--- src/rtl/hazard_controller_pkg.sv ---
// hazard_controller_pkg: shared FSM state type and timeout default for the hazard controller
package hazard_controller_pkg;
  typedef enum logic [1:0] {RUN, MEM_WAIT, MULTI_WAIT} hz_state_e;
  localparam int MULTI_TIMEOUT_DEF = 64;
endpackage

--- src/rtl/hazard_controller_if.sv ---
// hazard_controller_if: pipeline-side hazard inputs and stall/flush/status outputs
interface hazard_controller_if #(parameter int CNT_W = 32);
  logic [4:0] id_rs1, id_rs2, id_ex_rd;
  logic id_uses_rs1, id_uses_rs2, id_ex_mem_read, id_ex_is_multi;
  logic multi_done, ex_branch_taken, dmem_req, dmem_ready;
  logic pc_stall, if_id_stall, id_ex_stall, ex_mem_stall;
  logic if_id_flush, id_ex_flush, ex_mem_flush, mem_wb_flush;
  logic multi_start, multi_timeout;
  logic [CNT_W-1:0] stall_cycles, flush_events;
  modport master (
    output id_rs1, id_rs2, id_ex_rd, id_uses_rs1, id_uses_rs2, id_ex_mem_read, id_ex_is_multi,
    output multi_done, ex_branch_taken, dmem_req, dmem_ready,
    input pc_stall, if_id_stall, id_ex_stall, ex_mem_stall,
    input if_id_flush, id_ex_flush, ex_mem_flush, mem_wb_flush,
    input multi_start, multi_timeout, stall_cycles, flush_events
  );
  modport slave (
    input id_rs1, id_rs2, id_ex_rd, id_uses_rs1, id_uses_rs2, id_ex_mem_read, id_ex_is_multi,
    input multi_done, ex_branch_taken, dmem_req, dmem_ready,
    output pc_stall, if_id_stall, id_ex_stall, ex_mem_stall,
    output if_id_flush, id_ex_flush, ex_mem_flush, mem_wb_flush,
    output multi_start, multi_timeout, stall_cycles, flush_events
  );
endinterface

--- src/rtl/hazard_controller_match.sv ---
// hazard_match: load-use comparator; a load to x0 never matches
module hazard_match (
  input  logic [4:0] rd,
  input  logic [4:0] rs1,
  input  logic [4:0] rs2,
  input  logic       uses_rs1,
  input  logic       uses_rs2,
  input  logic       mem_read,
  output logic       hit
);
  assign hit = mem_read && |rd && ((uses_rs1 && rd == rs1) || (uses_rs2 && rd == rs2));
endmodule

--- src/rtl/hazard_controller.sv ---
// hazard_controller: pipeline stall/flush control with memory wait, multi-cycle wait and load-use handling
module hazard_controller
  import hazard_controller_pkg::*;
#(
  parameter int CNT_W         = 32,
  parameter int MULTI_TIMEOUT = MULTI_TIMEOUT_DEF
) (
  input logic clk,
  input logic rst,
  hazard_controller_if.slave hz
);
  localparam int TW = $clog2(MULTI_TIMEOUT + 1);
  hz_state_e state, state_n;
  logic [TW-1:0] tcnt;
  logic lu, mem_wait, in_run, in_mem, in_multi;
  logic run_mem, run_multi, run_br, run_lu, mem_hold, mw_hold, to_c, all_stall, mw_mem;
  hazard_match u_match (
    .rd(hz.id_ex_rd), .rs1(hz.id_rs1), .rs2(hz.id_rs2),
    .uses_rs1(hz.id_uses_rs1), .uses_rs2(hz.id_uses_rs2),
    .mem_read(hz.id_ex_mem_read), .hit(lu)
  );
  always_comb begin
    mem_wait  = hz.dmem_req && !hz.dmem_ready;
    in_run    = state == RUN;
    in_mem    = state == MEM_WAIT;
    in_multi  = state == MULTI_WAIT;
    run_mem   = in_run && mem_wait;
    run_multi = in_run && !mem_wait && hz.id_ex_is_multi;
    run_br    = in_run && !mem_wait && !hz.id_ex_is_multi && hz.ex_branch_taken;
    run_lu    = in_run && !mem_wait && !hz.id_ex_is_multi && !hz.ex_branch_taken && lu;
    mem_hold  = in_mem && !hz.dmem_ready;
    to_c      = in_multi && !hz.multi_done && tcnt == TW'(MULTI_TIMEOUT);
    mw_hold   = in_multi && !hz.multi_done && !to_c;
    mw_mem    = mw_hold && mem_wait;
    all_stall = run_mem || mem_hold;
    hz.pc_stall     = all_stall || run_multi || run_lu || mw_hold;
    hz.if_id_stall  = all_stall || run_multi || run_lu || mw_hold;
    hz.id_ex_stall  = all_stall || run_multi || mw_hold;
    hz.ex_mem_stall = all_stall || mw_mem;
    hz.if_id_flush  = run_br;
    hz.id_ex_flush  = run_br || run_lu || to_c;
    hz.ex_mem_flush = run_multi || mw_hold;
    hz.mem_wb_flush = all_stall || mw_mem;
    hz.multi_start  = run_multi && !rst;
    state_n = run_mem ? MEM_WAIT :
              run_multi ? MULTI_WAIT :
              ((in_mem && hz.dmem_ready) || (in_multi && !mw_hold)) ? RUN : state;
  end
  always_ff @(posedge clk) begin
    if (rst) begin
      state            <= RUN;
      tcnt             <= '0;
      hz.multi_timeout <= 1'b0;
      hz.stall_cycles  <= '0;
      hz.flush_events  <= '0;
    end else begin
      state <= state_n;
      tcnt  <= run_multi ? '0 : mw_hold ? tcnt + TW'(1) : tcnt;
      if (to_c) hz.multi_timeout <= 1'b1;
      hz.stall_cycles <= hz.stall_cycles + CNT_W'(hz.pc_stall && !(&hz.stall_cycles));
      hz.flush_events <= hz.flush_events + CNT_W'(hz.if_id_flush && !(&hz.flush_events));
    end
  end
endmodule

--- src/flat_wrapper.sv ---
// flat-port wrapper written by rule: the top's interface ports become plain ports
module hazard_controller_flat import hazard_controller_pkg::*;
#(
  parameter int CNT_W         = 32,
  parameter int MULTI_TIMEOUT = MULTI_TIMEOUT_DEF
)
  (clk, rst, hz_id_rs1, hz_id_rs2, hz_id_ex_rd, hz_id_uses_rs1, hz_id_uses_rs2, hz_id_ex_mem_read, hz_id_ex_is_multi, hz_multi_done, hz_ex_branch_taken, hz_dmem_req, hz_dmem_ready, hz_pc_stall, hz_if_id_stall, hz_id_ex_stall, hz_ex_mem_stall, hz_if_id_flush, hz_id_ex_flush, hz_ex_mem_flush, hz_mem_wb_flush, hz_multi_start, hz_multi_timeout, hz_stall_cycles, hz_flush_events);
  hazard_controller_if #(.CNT_W(CNT_W)) hz_i ();
  input logic clk;
  input logic rst;
  input wire logic [$bits(hz_i.id_rs1)-1:0] hz_id_rs1;
  input wire logic [$bits(hz_i.id_rs2)-1:0] hz_id_rs2;
  input wire logic [$bits(hz_i.id_ex_rd)-1:0] hz_id_ex_rd;
  input wire logic [$bits(hz_i.id_uses_rs1)-1:0] hz_id_uses_rs1;
  input wire logic [$bits(hz_i.id_uses_rs2)-1:0] hz_id_uses_rs2;
  input wire logic [$bits(hz_i.id_ex_mem_read)-1:0] hz_id_ex_mem_read;
  input wire logic [$bits(hz_i.id_ex_is_multi)-1:0] hz_id_ex_is_multi;
  input wire logic [$bits(hz_i.multi_done)-1:0] hz_multi_done;
  input wire logic [$bits(hz_i.ex_branch_taken)-1:0] hz_ex_branch_taken;
  input wire logic [$bits(hz_i.dmem_req)-1:0] hz_dmem_req;
  input wire logic [$bits(hz_i.dmem_ready)-1:0] hz_dmem_ready;
  output wire logic [$bits(hz_i.pc_stall)-1:0] hz_pc_stall;
  output wire logic [$bits(hz_i.if_id_stall)-1:0] hz_if_id_stall;
  output wire logic [$bits(hz_i.id_ex_stall)-1:0] hz_id_ex_stall;
  output wire logic [$bits(hz_i.ex_mem_stall)-1:0] hz_ex_mem_stall;
  output wire logic [$bits(hz_i.if_id_flush)-1:0] hz_if_id_flush;
  output wire logic [$bits(hz_i.id_ex_flush)-1:0] hz_id_ex_flush;
  output wire logic [$bits(hz_i.ex_mem_flush)-1:0] hz_ex_mem_flush;
  output wire logic [$bits(hz_i.mem_wb_flush)-1:0] hz_mem_wb_flush;
  output wire logic [$bits(hz_i.multi_start)-1:0] hz_multi_start;
  output wire logic [$bits(hz_i.multi_timeout)-1:0] hz_multi_timeout;
  output wire logic [$bits(hz_i.stall_cycles)-1:0] hz_stall_cycles;
  output wire logic [$bits(hz_i.flush_events)-1:0] hz_flush_events;
  assign hz_i.id_rs1 = hz_id_rs1;
  assign hz_i.id_rs2 = hz_id_rs2;
  assign hz_i.id_ex_rd = hz_id_ex_rd;
  assign hz_i.id_uses_rs1 = hz_id_uses_rs1;
  assign hz_i.id_uses_rs2 = hz_id_uses_rs2;
  assign hz_i.id_ex_mem_read = hz_id_ex_mem_read;
  assign hz_i.id_ex_is_multi = hz_id_ex_is_multi;
  assign hz_i.multi_done = hz_multi_done;
  assign hz_i.ex_branch_taken = hz_ex_branch_taken;
  assign hz_i.dmem_req = hz_dmem_req;
  assign hz_i.dmem_ready = hz_dmem_ready;
  assign hz_pc_stall = hz_i.pc_stall;
  assign hz_if_id_stall = hz_i.if_id_stall;
  assign hz_id_ex_stall = hz_i.id_ex_stall;
  assign hz_ex_mem_stall = hz_i.ex_mem_stall;
  assign hz_if_id_flush = hz_i.if_id_flush;
  assign hz_id_ex_flush = hz_i.id_ex_flush;
  assign hz_ex_mem_flush = hz_i.ex_mem_flush;
  assign hz_mem_wb_flush = hz_i.mem_wb_flush;
  assign hz_multi_start = hz_i.multi_start;
  assign hz_multi_timeout = hz_i.multi_timeout;
  assign hz_stall_cycles = hz_i.stall_cycles;
  assign hz_flush_events = hz_i.flush_events;
  hazard_controller #(.CNT_W(CNT_W), .MULTI_TIMEOUT(MULTI_TIMEOUT)) u_core (.clk(clk), .rst(rst), .hz(hz_i));
endmodule
--- config.mk ---
export PLATFORM = asap7
export DESIGN_NAME = hazard_controller_flat
export DESIGN_NICKNAME = d
export VERILOG_FILES = /design/src/rtl/hazard_controller_pkg.sv /design/src/rtl/hazard_controller_if.sv /design/src/rtl/hazard_controller_match.sv /design/src/rtl/hazard_controller.sv /design/src/flat_wrapper.sv
export SDC_FILE = /design/constraint.sdc
export NUM_CORES = 1
export LEC_CHECK = 0
export ABC_AREA = 1
export BUFFER_PORTS_ARGS = -buffer_cell BUFx2_ASAP7_75t_R
export CAP_MARGIN = 15
export CORE_UTILIZATION = 50
export CORNER = BC
export CTS_CLUSTER_SIZE = 14
export DETAILED_ROUTE_END_ITERATION = 8
export PLACE_DENSITY = 0.74
export SLEW_MARGIN = 40
export SYNTH_ARGS = -nofsm -noshare
export SYNTH_HDL_FRONTEND = slang
export SYNTH_SLANG_ARGS = --single-unit
--- constraint.sdc ---
# times in ps, capacitances in fF
create_clock -name clk -period 350 [get_ports clk]
set_clock_uncertainty 5 [all_clocks]
set_input_delay 87.5 -clock clk [delete_from_list [all_inputs] [get_ports clk]]
set_output_delay 87.5 -clock clk [all_outputs]
set_load 2 [all_outputs]
Yosys cells after proc, flatten, opt, wreduce, memory -nomap -nowiden
Index checks and enable logic that the tools add are counted.
{"block": "word_totals", "mem_bits_ro": 0, "wordCells": 68, "register_bits": 74, "inputBits": 25, "ram_bits": 0, "n_memories": 0, "latch_bits": 0}
{"block": "op_classes", "n_eq_ne": 5, "n_reduce_logical": 51, "n_mul": 0, "bitwise": 0, "div_mod_pow": 0, "n_shift": 0, "n_mux": 3, "add_sub_neg": 3, "magnitude_cmp": 0}
{"op": "adder 32 x 1 -> 32 bit", "n": 2}
{"op": "AND reduction 32 bit", "n": 2}
{"op": "logical AND 1 bit", "n": 22}
{"op": "logical OR 1 bit", "n": 11}
{"op": "equality test 5 bit", "n": 2}
{"op": "zero test 1 bit", "n": 10}
{"op": "adder 7 x 1 -> 7 bit, second input constant", "n": 1}
{"op": "equality test 7 bit, second input constant", "n": 1}
{"op": "OR reduction 5 bit", "n": 1}
{"op": "2-to-1 mux 2 bit", "n": 2}
{"op": "OR reduction 2 bit", "n": 2}
{"op": "nonzero test 3 bit", "n": 1}
{"op": "equality test 2 x 1 -> 1 bit, second input constant", "n": 1}
{"op": "equality test 2 bit, second input constant", "n": 1}
{"op": "zero test 2 bit", "n": 1}
{"op": "nonzero test 2 bit", "n": 1}
{"op": "2-to-1 mux 1 bit", "n": 1}

Longest topological paths before layout
Gate-level depths: netlist of run 1.
{"block": "depth", "ltp_word": 11, "mapped_depth": 14, "depth_no_buf": 14}

Cells and area by module
From an unflattened synthesis of run 1, not the netlist that was laid out.
{"block": "hier_totals", "hier_cells": 559, "area_unflattened_um2": 65.683}
{"module": "hazard_controller", "cells_per_inst": 536, "seq_area_each_um2": 21.578, "area_per_inst_um2": 62.694, "n_inst": 1}
{"module": "hazard_match", "cells_per_inst": 23, "seq_area_each_um2": 0.000, "area_per_inst_um2": 2.989, "n_inst": 1}

Worst setup path after synthesis of run 1
No wires, ideal clock.
{"block": "synth_timing", "path_kind": "input port to output port", "start": "input port hz_dmem_ready", "end": "output port hz_pc_stall", "path_stages": 9, "t_required_ps": 257.5, "arrival_ps": 205.5, "path_slack_ps": 52.0, "path_cell_list": "INVx2 > NAND2x2 > NAND2x1 > NOR2x1 > INVx1 > NAND2x1 > NOR2x1 > NAND2x1 > BUFx2"}
{"block": "synth_between", "elab_chain_len": 9, "elab_cells_between_ends": 14}
{"element": "start: declaration", "line": "flat_wrapper.sv:21", "text": "input wire logic [$bits(hz_i.dmem_ready)-1:0] hz_dmem_ready;"}
{"element": "zero test 1 bit *", "line": "hazard_controller.sv:23, hazard_controller.sv:31"}
{"element": "logical AND 1 bit", "line": "hazard_controller.sv:23", "text": "mem_wait = hz.dmem_req && !hz.dmem_ready;"}
{"element": "zero test 1 bit", "line": "hazard_controller.sv:28, hazard_controller.sv:30"}
{"element": "logical AND 1 bit", "line": "hazard_controller.sv:28, hazard_controller.sv:30"}
{"element": "logical AND 1 bit (3 in series)", "line": "hazard_controller.sv:30", "text": "run_lu = in_run && !mem_wait && !hz.id_ex_is_multi && !hz.ex_branch_taken && lu;"}
{"element": "logical OR 1 bit * (2 in series)"}
{"element": "end: declaration", "line": "flat_wrapper.sv:22", "text": "output wire logic [$bits(hz_i.pc_stall)-1:0] hz_pc_stall;"}
Every way passes the cells marked *; elsewhere a longest branch is shown, timed or not.

Worst setup path after layout of run 1
{"block": "layout_timing", "start": "register u_core.state[0]", "end": "output port hz_if_id_stall"}
{"block": "layout_between", "elab_chain_len": 7, "elab_cells_between_ends": 18}
{"element": "start: declaration", "line": "hazard_controller.sv:13", "text": "hz_state_e state, state_n;"}
{"element": "start signal: assignment", "line": "hazard_controller.sv:57", "text": "state <= state_n;"}
{"element": "zero test 2 bit", "line": "hazard_controller.sv:24", "text": "in_run = state == RUN;"}
{"element": "logical AND 1 bit", "line": "hazard_controller.sv:28, hazard_controller.sv:30"}
{"element": "logical AND 1 bit (3 in series)", "line": "hazard_controller.sv:30"}
{"element": "logical OR 1 bit", "line": "hazard_controller.sv:37", "text": "hz.if_id_stall = all_stall || run_multi || run_lu || mw_hold;"}
{"element": "logical OR 1 bit *", "line": "hazard_controller.sv:37"}
{"element": "end: declaration", "line": "flat_wrapper.sv:23", "text": "output wire logic [$bits(hz_i.if_id_stall)-1:0] hz_if_id_stall;"}
Marks and branches as above.

==> metrics.md, run 1 <==
| Metric | Value |
|---|---|
| First-pass GRT wire length | ~2100 um |
| Rows | 42 |
| Final hold vios | 0 |
| Starting Density | roughly half |
| Worst-Margin Slew | approximately 120 ps |
| DR vias | about 4800 |
| Max Freq | just over 3000 MHz |
| Largest net degree at the start of global routing | between 40 and 50 |
| Max-slew headroom | 63.6% |
| Syn_area_per_cell | 0.116 um2 |
| CP max-delay cell | DFFHQNx1 |
| Number of synthesized register bits | 74 |
| Cell breakdown of the critical path | INVx2 -> NOR2x2 -> NAND2x1 -> AOI21x1 -> INVx1 -> NAND2x1 -> NOR2x1 -> NAND2x1 -> BUFx2 |
| Max-Cap Viols | 0 |
| M4 routed WL | 110 um |
| Final period utilization | approximately 92% |
| Buf/Inv on CP | 3 |
| Die Span Y | about 14 um |
| Layout area overhead | 16.5% |
| Cell family with most CP delay | simple AND/OR/NAND/NOR gates |
| Min-Delay Path Class | reg2reg |
| Mapped Area | ~66 um2 |
| Syn_nets | slightly below 600 |
| Seq/Total Area, Yosys | between 30% and 40% |
| Routability cong. | ~0.57 |
| Num Clock Sinks | 74 |
| Aggregate routed wire length | approximately 1200 um |
| Initial DRC count | 85 |
| First-pass DRT Iterations | 4 |
| Routed len/inst | approximately 1.6 um |
| Setup Viol. Count Final | 0 |
| Vias/cell | approximately 6.2 |
| Peak VDD IR | ~4000 uV |
| CTS tree | done |
| Worst Setup Start Kind | flip-flop |
| Most frequent cells in the layout | INVx1, BUFx2, NOR2x1 |
| Fin. max-slew vios | 0 |
| P_leak | approximately 46 nW |
| Critical Path RT | 258 ps |
| Die Wd | 13.5 um |
| Post-synth top flop | DFFHQNx1 |
| Antenna Nets Post-Route | 0 |
| Design Area, Final | around 77 um2 |
| Share of layout cells above drive strength 1 | around 28% |
| Core area | 130 um2 |
| Resized cells post-CTS | 0 |
| CTS max path bufs | 2 |
| CP arrival | ~230 ps |
| PortBufs | between 90 and 100 |
| Critical path type | reg2out |
| DP HPWL | between 900 and 1000 um |
| Worst skew pair latency | 48 ps |
| Critical path capture point type | output port |
| Min Tclk post-route | 322 ps |
| Pwr dens | between 8000 and 9000 mW/mm2 |
| Most common cell after layout, fill and taps aside | INVx1 |
| Synth unique cells | 33 |
| CP peak stage delay | 48 ps |
| Unrepaired setup endpoints after global routing | false |
| Post-CTS Hold Buffers | 0 |
| M3 WL | roughly 600 um |
| Final Util | 59.4% |
| Most used cell, CP | NAND2x1 |
| Share of synthesized registers carrying an async set or reset | 0% |
| N_diodes | 0 |
| Clock transition at the registers of the reported paths | between 15 and 20 ps |
| GRT Util Overall | ~9% |
| Num CTS Buffers | 9 |
| Gr ovfl total | 0 |
| Status | complete, no violations |
| Setup Total Neg Slack | 0 ps |
| Vias in the first global route | between 4000 and 5000 |
| YS warnings | 1 |
| Fin nets | around 700 |
| Area post-placement | between 70 and 80 um2 |
| CP Max Fanout | 7 |
| Number of remaining DRC errors | 0 |
| # IOs | 99 |
| Post-Syn Instances | roughly 570 |
| Die area | approximately 180 um2 |
| Setup Buffers After CTS | 0 |
| Clock root cell | BUFx4 |
| M2 Wirelength | roughly 480 um |
| Number of H-tree levels | 3 |
[worst paths after layout]
check,cells after the start,from,slack (ps),end
max reg2reg,13,u_core.hz.stall_cycles[5],79,u_core.hz.stall_cycles[19]
min,1,u_core.hz.flush_events[24],35,u_core.hz.flush_events[24]
max,9,u_core.state[0],28,hz_if_id_stall
min reg2reg,1,u_core.hz.flush_events[24],35,u_core.hz.flush_events[24]
[synthesized netlist by cell type, types with 7 or more instances]
| cell type | instances | area, um2 |
|---|---|---|
| INVx1 | 114 | 4.99 |
| NOR2x1 | 75 | 6.56 |
| DFFHQNx1 | 74 | 21.6 |
| NAND2x1 | 66 | 5.77 |
| AND3x1 | 45 | 3.94 |
| AO21x1 | 24 | 2.10 |
| AOI21x1 | 24 | 2.80 |
| OAI21x1 | 18 | 2.10 |
| AND2x2 | 17 | 1.49 |
| NAND3x1 | 17 | 2.73 |
| OA21x2 | 15 | 1.53 |
| BUFx2 | 11 | 0.802 |
| NOR2x2 | 11 | 1.60 |
| NOR3x1 | 10 | 1.60 |
| XNOR2x2 | 8 | 1.28 |
| AND4x1 | 7 | 0.714 |
[per-layer routing]
layer | global-route usage (%) | share of wire (%)
M6 | 0 | 0.16
M3 | 17.6 | 49
M4 | 3.58 | 8.8
M2 | 18.5 | 39
M7 | 0 | 0
M5 | 3.39 | 3.9
[sequential cells by signal, indices dropped and copies added, names as in the netlist]
name                     flops
u_core.hz.flush_events      32
u_core.hz.stall_cycles      32
u_core.tcnt                  7
u_core.state                 2
u_core.hz.multi_timeout      1
[where the power goes]
group          internal (mW)  leakage (nW)  switching [mW]
registers              0.321          12.2         0.00407
logic                 0.0316          32.2          0.0456
clock network          0.131          1.53           0.112
total                  0.483          45.9           0.162
[logic make-up after synthesis]
family / Yosys count / share of synthesized area (%)
XOR/XNOR: 11 / 2.69
flip-flops: 74 / 32.6
AND/OR/NAND/NOR: 270 / 41.5
buffers and inverters: 131 / 9.27
AO/OA/AOI/OAI: 86 / 14.0
[metrics by stage]
step	power [mW]	setup slack, ps	cells	hold slack [ps]
6_report	0.645	28.0	761	34.8
5_1_grt	0.660	16.6	761	35.5
4_1_cts	0.648	27.4	761	34.6
3_5_place_dp	0.415	36.3	745	34.4
3_3_place_gp	0.414	39.0	745	33.7
2_1_floorplan	0.396	52.0	572	32.0
[cell type report]
type	instances	area [um2]
fill	700	52.7
multi-input combinational	367	38.5
sequential	74	21.6
clock buffer	16	1.92
inverter	120	5.34
timing repair buffer	100	7.32
tap	84	2.45
Power figures use the tool's default switching activity.
==> inputs of run 2 (changes only) <==
CELL_PAD_IN_SITES_DETAIL_PLACEMENT = 2   (was unset)
CELL_PAD_IN_SITES_GLOBAL_PLACEMENT = 2   (was unset)
CORE_UTILIZATION = 35   (was 50)
PLACE_DENSITY = 0.82   (was 0.74)
SKIP_CTS_REPAIR_TIMING = 1   (was unset)
==> metrics.md, run 2 (synthesis results as in run 1) <==
| Metric | Value |
|---|---|
| Status | complete, no violations |
| Num CTS Buffers | 9 |
| M3 Resource Use GR | between 15 and 20% |
| Critical path capture point type | output port |
| Num Clock Sinks | 74 |
| First-pass GRT wire length | about 2500 um |
| Antenna Nets Post-Route | 0 |
| Min-Delay Path Class | reg2reg |
| Placed insts | around 760 |
| Unrepaired setup endpoints after global routing | false |
| WHS Endpoint | u_core.hz.stall_cycles[20] |
| Die Span Y | approximately 16 um |
| Largest net degree at the start of global routing | between 40 and 50 |
| Cell family with most CP delay | simple AND/OR/NAND/NOR gates |
| Vias in the first global route | between 5000 and 6000 |
| DR vias | 4855 |
| Worst-case reg-to-reg path depth | 13 |
| Critical path type | reg2out |
| Starting Density | 35.7% |
| Fin. max-slew vios | 0 |
| Layout area overhead | 16.8% |
| Routability cong. | ~0.55 |
| Hold wc startpoint | u_core.hz.stall_cycles[20] |
| CP max-delay cell | DFFHQNx1 |
| Aggregate routed wire length | 1540 um |
| Most frequent cells in the layout | INVx1, BUFx2, NOR2x1 |
| Worst r2r src | u_core.hz.stall_cycles[5] |
| PortBufs | 98 |
| Fin nets | roughly 700 |
| Clock transition at the registers of the reported paths | approximately 19 ps |
| Most used cell, CP | NAND2x1 |
| Rows | 50 |
| Clock root cell | BUFx4 |
| Max-Cap Viols | 0 |
| GRT Util Overall | around 7.8% |
| CTS max path bufs | 2 |
| Die area | between 200 and 250 um2 |
| First-pass DRT Iterations | 3 |
| Routed len/inst | 1.98 um |
| P_leak | about 46 nW |
| Worst Setup Start Kind | flip-flop |
| Number of remaining DRC errors | 0 |
| Min Tclk post-route | between 300 and 400 ps |
| Gr ovfl total | 0 |
| Initial DRC count | 86 |
| Setup Viol. Count Final | 0 |
| Setup Total Neg Slack | 0 ps |
| # IOs | 99 |
| Share of layout cells above drive strength 1 | 27.8% |
| Post-Layout Cell Count | about 800 |
| Cell breakdown of the critical path | NAND2x1 -> NOR2x1 -> AOI21x1 -> INVx1 -> NAND2x1 -> NOR2x1 -> NAND2x1 -> BUFx2 |
| CP peak stage delay | approximately 47 ps |
| Critical Path RT | around 260 ps |
| Largest regs | u_core.hz.flush_events x32, u_core.hz.stall_cycles x32, u_core.tcnt x7 |
| Die Wd | approximately 16 um |
| N_diodes | 0 |
| Reg2reg end | u_core.hz.stall_cycles[26] |
| DP HPWL | ~1300 um |
| Buf/Inv on CP | 2 |
| Worst skew pair latency | approximately 49 ps |
| Final hold vios | 0 |
| Busiest grt layer | M3 |
| Core area | around 190 um2 |
| Most common cell after layout, fill and taps aside | INVx1 |
| Worst-Margin Slew | ~120 ps |
| R2R setup slack | 76 ps |
| Vias/cell | 6.25 |
| Final period utilization | 92.9% |
| Peak VDD IR | approximately 2100 uV |
| M4 GRT Util | under 10% |
| Max-slew headroom | around 62% |
| M2 usage in global routing | 16.2% |
| CP Max Fanout | 7 |
| Hold Path Stages | 1 |
| Number of H-tree levels | 3 |
| CTS tree | done |
| CP arrival | about 230 ps |
| Pwr dens | 8100 mW/mm2 |
| Max Freq | between 3000 and 4000 MHz |
run 2: changes by cell type in the layout (fill, tap and decap cells not counted), sizes merged:
cell / before / now
INV: 120 / 123
BUF: 116 / 113
run 2: routing by layer:
metal  vias up  routed length (um)
M7           -                   0
M2        2648                 628
M5           0                  53
M4          54                  91
M6           0                   0
M3         163                 763
M1        1990                   -
run 2: worst max path at each step:
stage | from | endpoint | slack, ps | depth (start not counted)
6_report | u_core.tcnt[0] | hz_if_id_stall | 25 | 8
5_1_grt | u_core.state[0] | hz_pc_stall | 11 | 9
4_1_cts | u_core.state[0] | hz_if_id_stall | 24 | 9
3_5_place_dp | hz_dmem_ready | hz_if_id_stall | 35 | 10
3_3_place_gp | hz_dmem_ready | hz_if_id_stall | 38 | 10
2_1_floorplan | hz_dmem_ready | hz_pc_stall | 52 | 9
run 2: per-stage QoR:
stage,hold WS (ps),utilization (%),setup WS (ps),total power [mW],area (um2)
after floorplan,32.0,-,52.0,0.396,66.2
after global placement,33.0,40.8,37.9,0.415,75.6
after detailed placement,34.3,40.8,34.7,0.416,75.6
after CTS,34.4,41.8,23.5,0.631,77.3
after global routing,36.0,41.8,11.3,0.644,77.3
final,34.0,41.8,24.9,0.627,77.3
run 2: area by class of cell:
| class | instances | area, um2 |
|---|---|---|
| fill | 1244 | 108 |
| clock inverter | 3 | 0.248 |
| clock buffer | 13 | 1.46 |
| multi-input combinational | 367 | 38.5 |
| sequential | 74 | 21.6 |
| tap | 100 | 2.92 |
| inverter | 120 | 5.34 |
| timing repair buffer | 100 | 7.32 |
run 2: report_power, final:
part / switching (mW) / internal (mW)
logic: 0.0463 / 0.0317
registers: 0.00408 / 0.321
clock network: 0.121 / 0.103
total: 0.171 / 0.455
==> inputs of run 3 (changes only) <==
RECOVER_POWER = 50   (was unset)
SETUP_SLACK_MARGIN = 20.0   (was unset)
==> metrics.md, run 3 (synthesis results as in run 1) <==
| Metric | Value |
|---|---|
| Status | complete, no violations |
| Most frequent cells in the layout | INVx1, BUFx2, NOR2x1 |
| DR vias | approximately 5000 |
| Max Freq | ~3000 MHz |
| Combinational power share | 12.6% |
| Worst Setup Start Kind | flip-flop |
| CP arrival | about 230 ps |
| Final WS setup | about 25 ps |
| Min-Delay Path Class | reg2reg |
| Area post-placement | roughly 76 um2 |
| Design Area, Final | about 78 um2 |
| N_diodes | 0 |
| Gr ovfl total | 0 |
| Internal | around 460 uW |
| Vias/cell | 6.24 |
| Setup Total Neg Slack | 0 ps |
| Critical path capture point type | output port |
| Fin nets | approximately 700 |
| Critical path type | reg2out |
| Routed len/inst | about 2 um |
| Sequential Power Share | just over 50% |
| Die area | ~250 um2 |
| Die Span Y | around 16 um |
| CTS tree | done |
| Max-slew headroom | a little under half |
| Rows | 50 |
| Largest net degree at the start of global routing | 45 |
| Starting Density | a little over a third |
| Most common cell after layout, fill and taps aside | INVx1 |
| Num CTS Buffers | 9 |
| Final period utilization | approximately 93% |
| Largest regs | u_core.hz.flush_events x32, u_core.hz.stall_cycles x32, u_core.tcnt x7 |
| Routability cong. | 0.545 |
| P_leak | approximately 46 nW |
| M4 routed WL | between 90 and 100 um |
| # IOs | 99 |
| Num Clock Sinks | between 70 and 80 |
| GRT Util Overall | about 7.8% |
| Layout area overhead | 17.1% |
| Fin. max-slew vios | 0 |
| Worst-Margin Slew | ~170 ps |
| M2 Wirelength | ~630 um |
| Final Power | approximately 630 uW |
| DP HPWL | between 1000 and 1500 um |
| Final hold vios | 0 |
| Antenna Nets Post-Route | 0 |
| Clock root cell | BUFx4 |
| Worst skew pair latency | between 40 and 50 ps |
| M3 WL | approximately 770 um |
| Aggregate routed wire length | around 1500 um |
| Min Tclk post-route | 325 ps |
| First-pass GRT wire length | 2470 um |
| Core area | about 190 um2 |
| Share of layout cells above drive strength 1 | between 20% and 30% |
| Critical Path RT | between 200 and 300 ps |
| Initial DRC count | just over 90 |
| CP Max Fanout | 5 |
| Place WS | ~35 ps |
| PortBufs | about 100 |
| Die Wd | between 15 and 20 um |
| Setup Viol. Count Final | 0 |
| Switching pwr | 171 uW |
| First-pass DRT Iterations | 3 |
| Pwr dens | roughly 8000 mW/mm2 |
| Unrepaired setup endpoints after global routing | false |
| Peak VDD IR | between 2000 and 2500 uV |
| Number of remaining DRC errors | 0 |
| Max-Cap Viols | 0 |
| Number of H-tree levels | 3 |
| Clock transition at the registers of the reported paths | 19 ps |
| CTS max path bufs | 2 |
| Clock share of power | a little over a third |
| Sw frac | between 20 and 30% |
| Vias in the first global route | ~5000 |
run 3: cell types whose count changed in the layout (fill, tap and decap cells not counted):
cell     change
NAND2x2      -1
AND2x4       -1
BUFx2        +2
NAND2x1      +1
INVx1        +1
BUFx3        +2
AND2x2       +1
INVx2        -1
run 3: layout make-up:
class | count | area (um2)
repair buffers | 104 | 7.64
well taps | 100 | 2.92
multi-input cells | 367 | 38.4
clock buffers | 13 | 1.46
clock inverters | 3 | 0.248
fillers | 1253 | 108
inverters | 120 | 5.32
flip-flops and latches | 74 | 21.6
run 3: worst paths after layout:
kind	start	endpoint	cells past startpoint	slack, ps
worst max-delay path	u_core.state[1]	hz_if_id_stall	8	25
worst min register to register	u_core.hz.stall_cycles[20]	u_core.hz.stall_cycles[20]	1	34
worst min-delay path	u_core.hz.stall_cycles[20]	u_core.hz.stall_cycles[20]	1	34
worst max register to register	u_core.hz.flush_events[0]	u_core.hz.flush_events[17]	11	68
run 3: per-stage QoR:
step	std cells	hold WS, ps	utilization (%)
finish	781	34.0	41.9
floorplan	572	32.0	-
global placement	761	33.0	40.8
detailed placement	761	34.3	40.8
CTS	777	34.4	41.8
global route	781	36.0	41.9
run 3: metal layers:
| layer | share of wire [%] | vias to the layer above | GRT usage [%] |
|---|---|---|---|
| M7 | 0 | - | 0 |
| M6 | 0 | 0 | 0 |
| M5 | 3.4 | 0 | 2.46 |
| M4 | 6.1 | 54 | 2.46 |
| M3 | 50 | 163 | 16.5 |
| M2 | 41 | 2662 | 16.2 |
| M1 | - | 1998 | - |
run 3: power groups by stage:
stage	registers, mW	clock network, mW	logic [mW]
2_1_floorplan	0.335	0	0.0611
3_3_place_gp	0.337	0	0.0777
3_5_place_dp	0.337	0	0.0787
4_1_cts	0.325	0.227	0.0791
5_1_grt	0.324	0.238	0.0832
6_report	0.324	0.224	0.0791
run 3: critical path, stage by stage, from the launching register on:
cell and delay [ps]:
DFFHQNx1 54, AND2x2 28, NAND2x1 9, NOR2x1 15, INVx1 14, NAND2x1 15
NOR2x1 14, NAND2x1 15, BUFx2 18
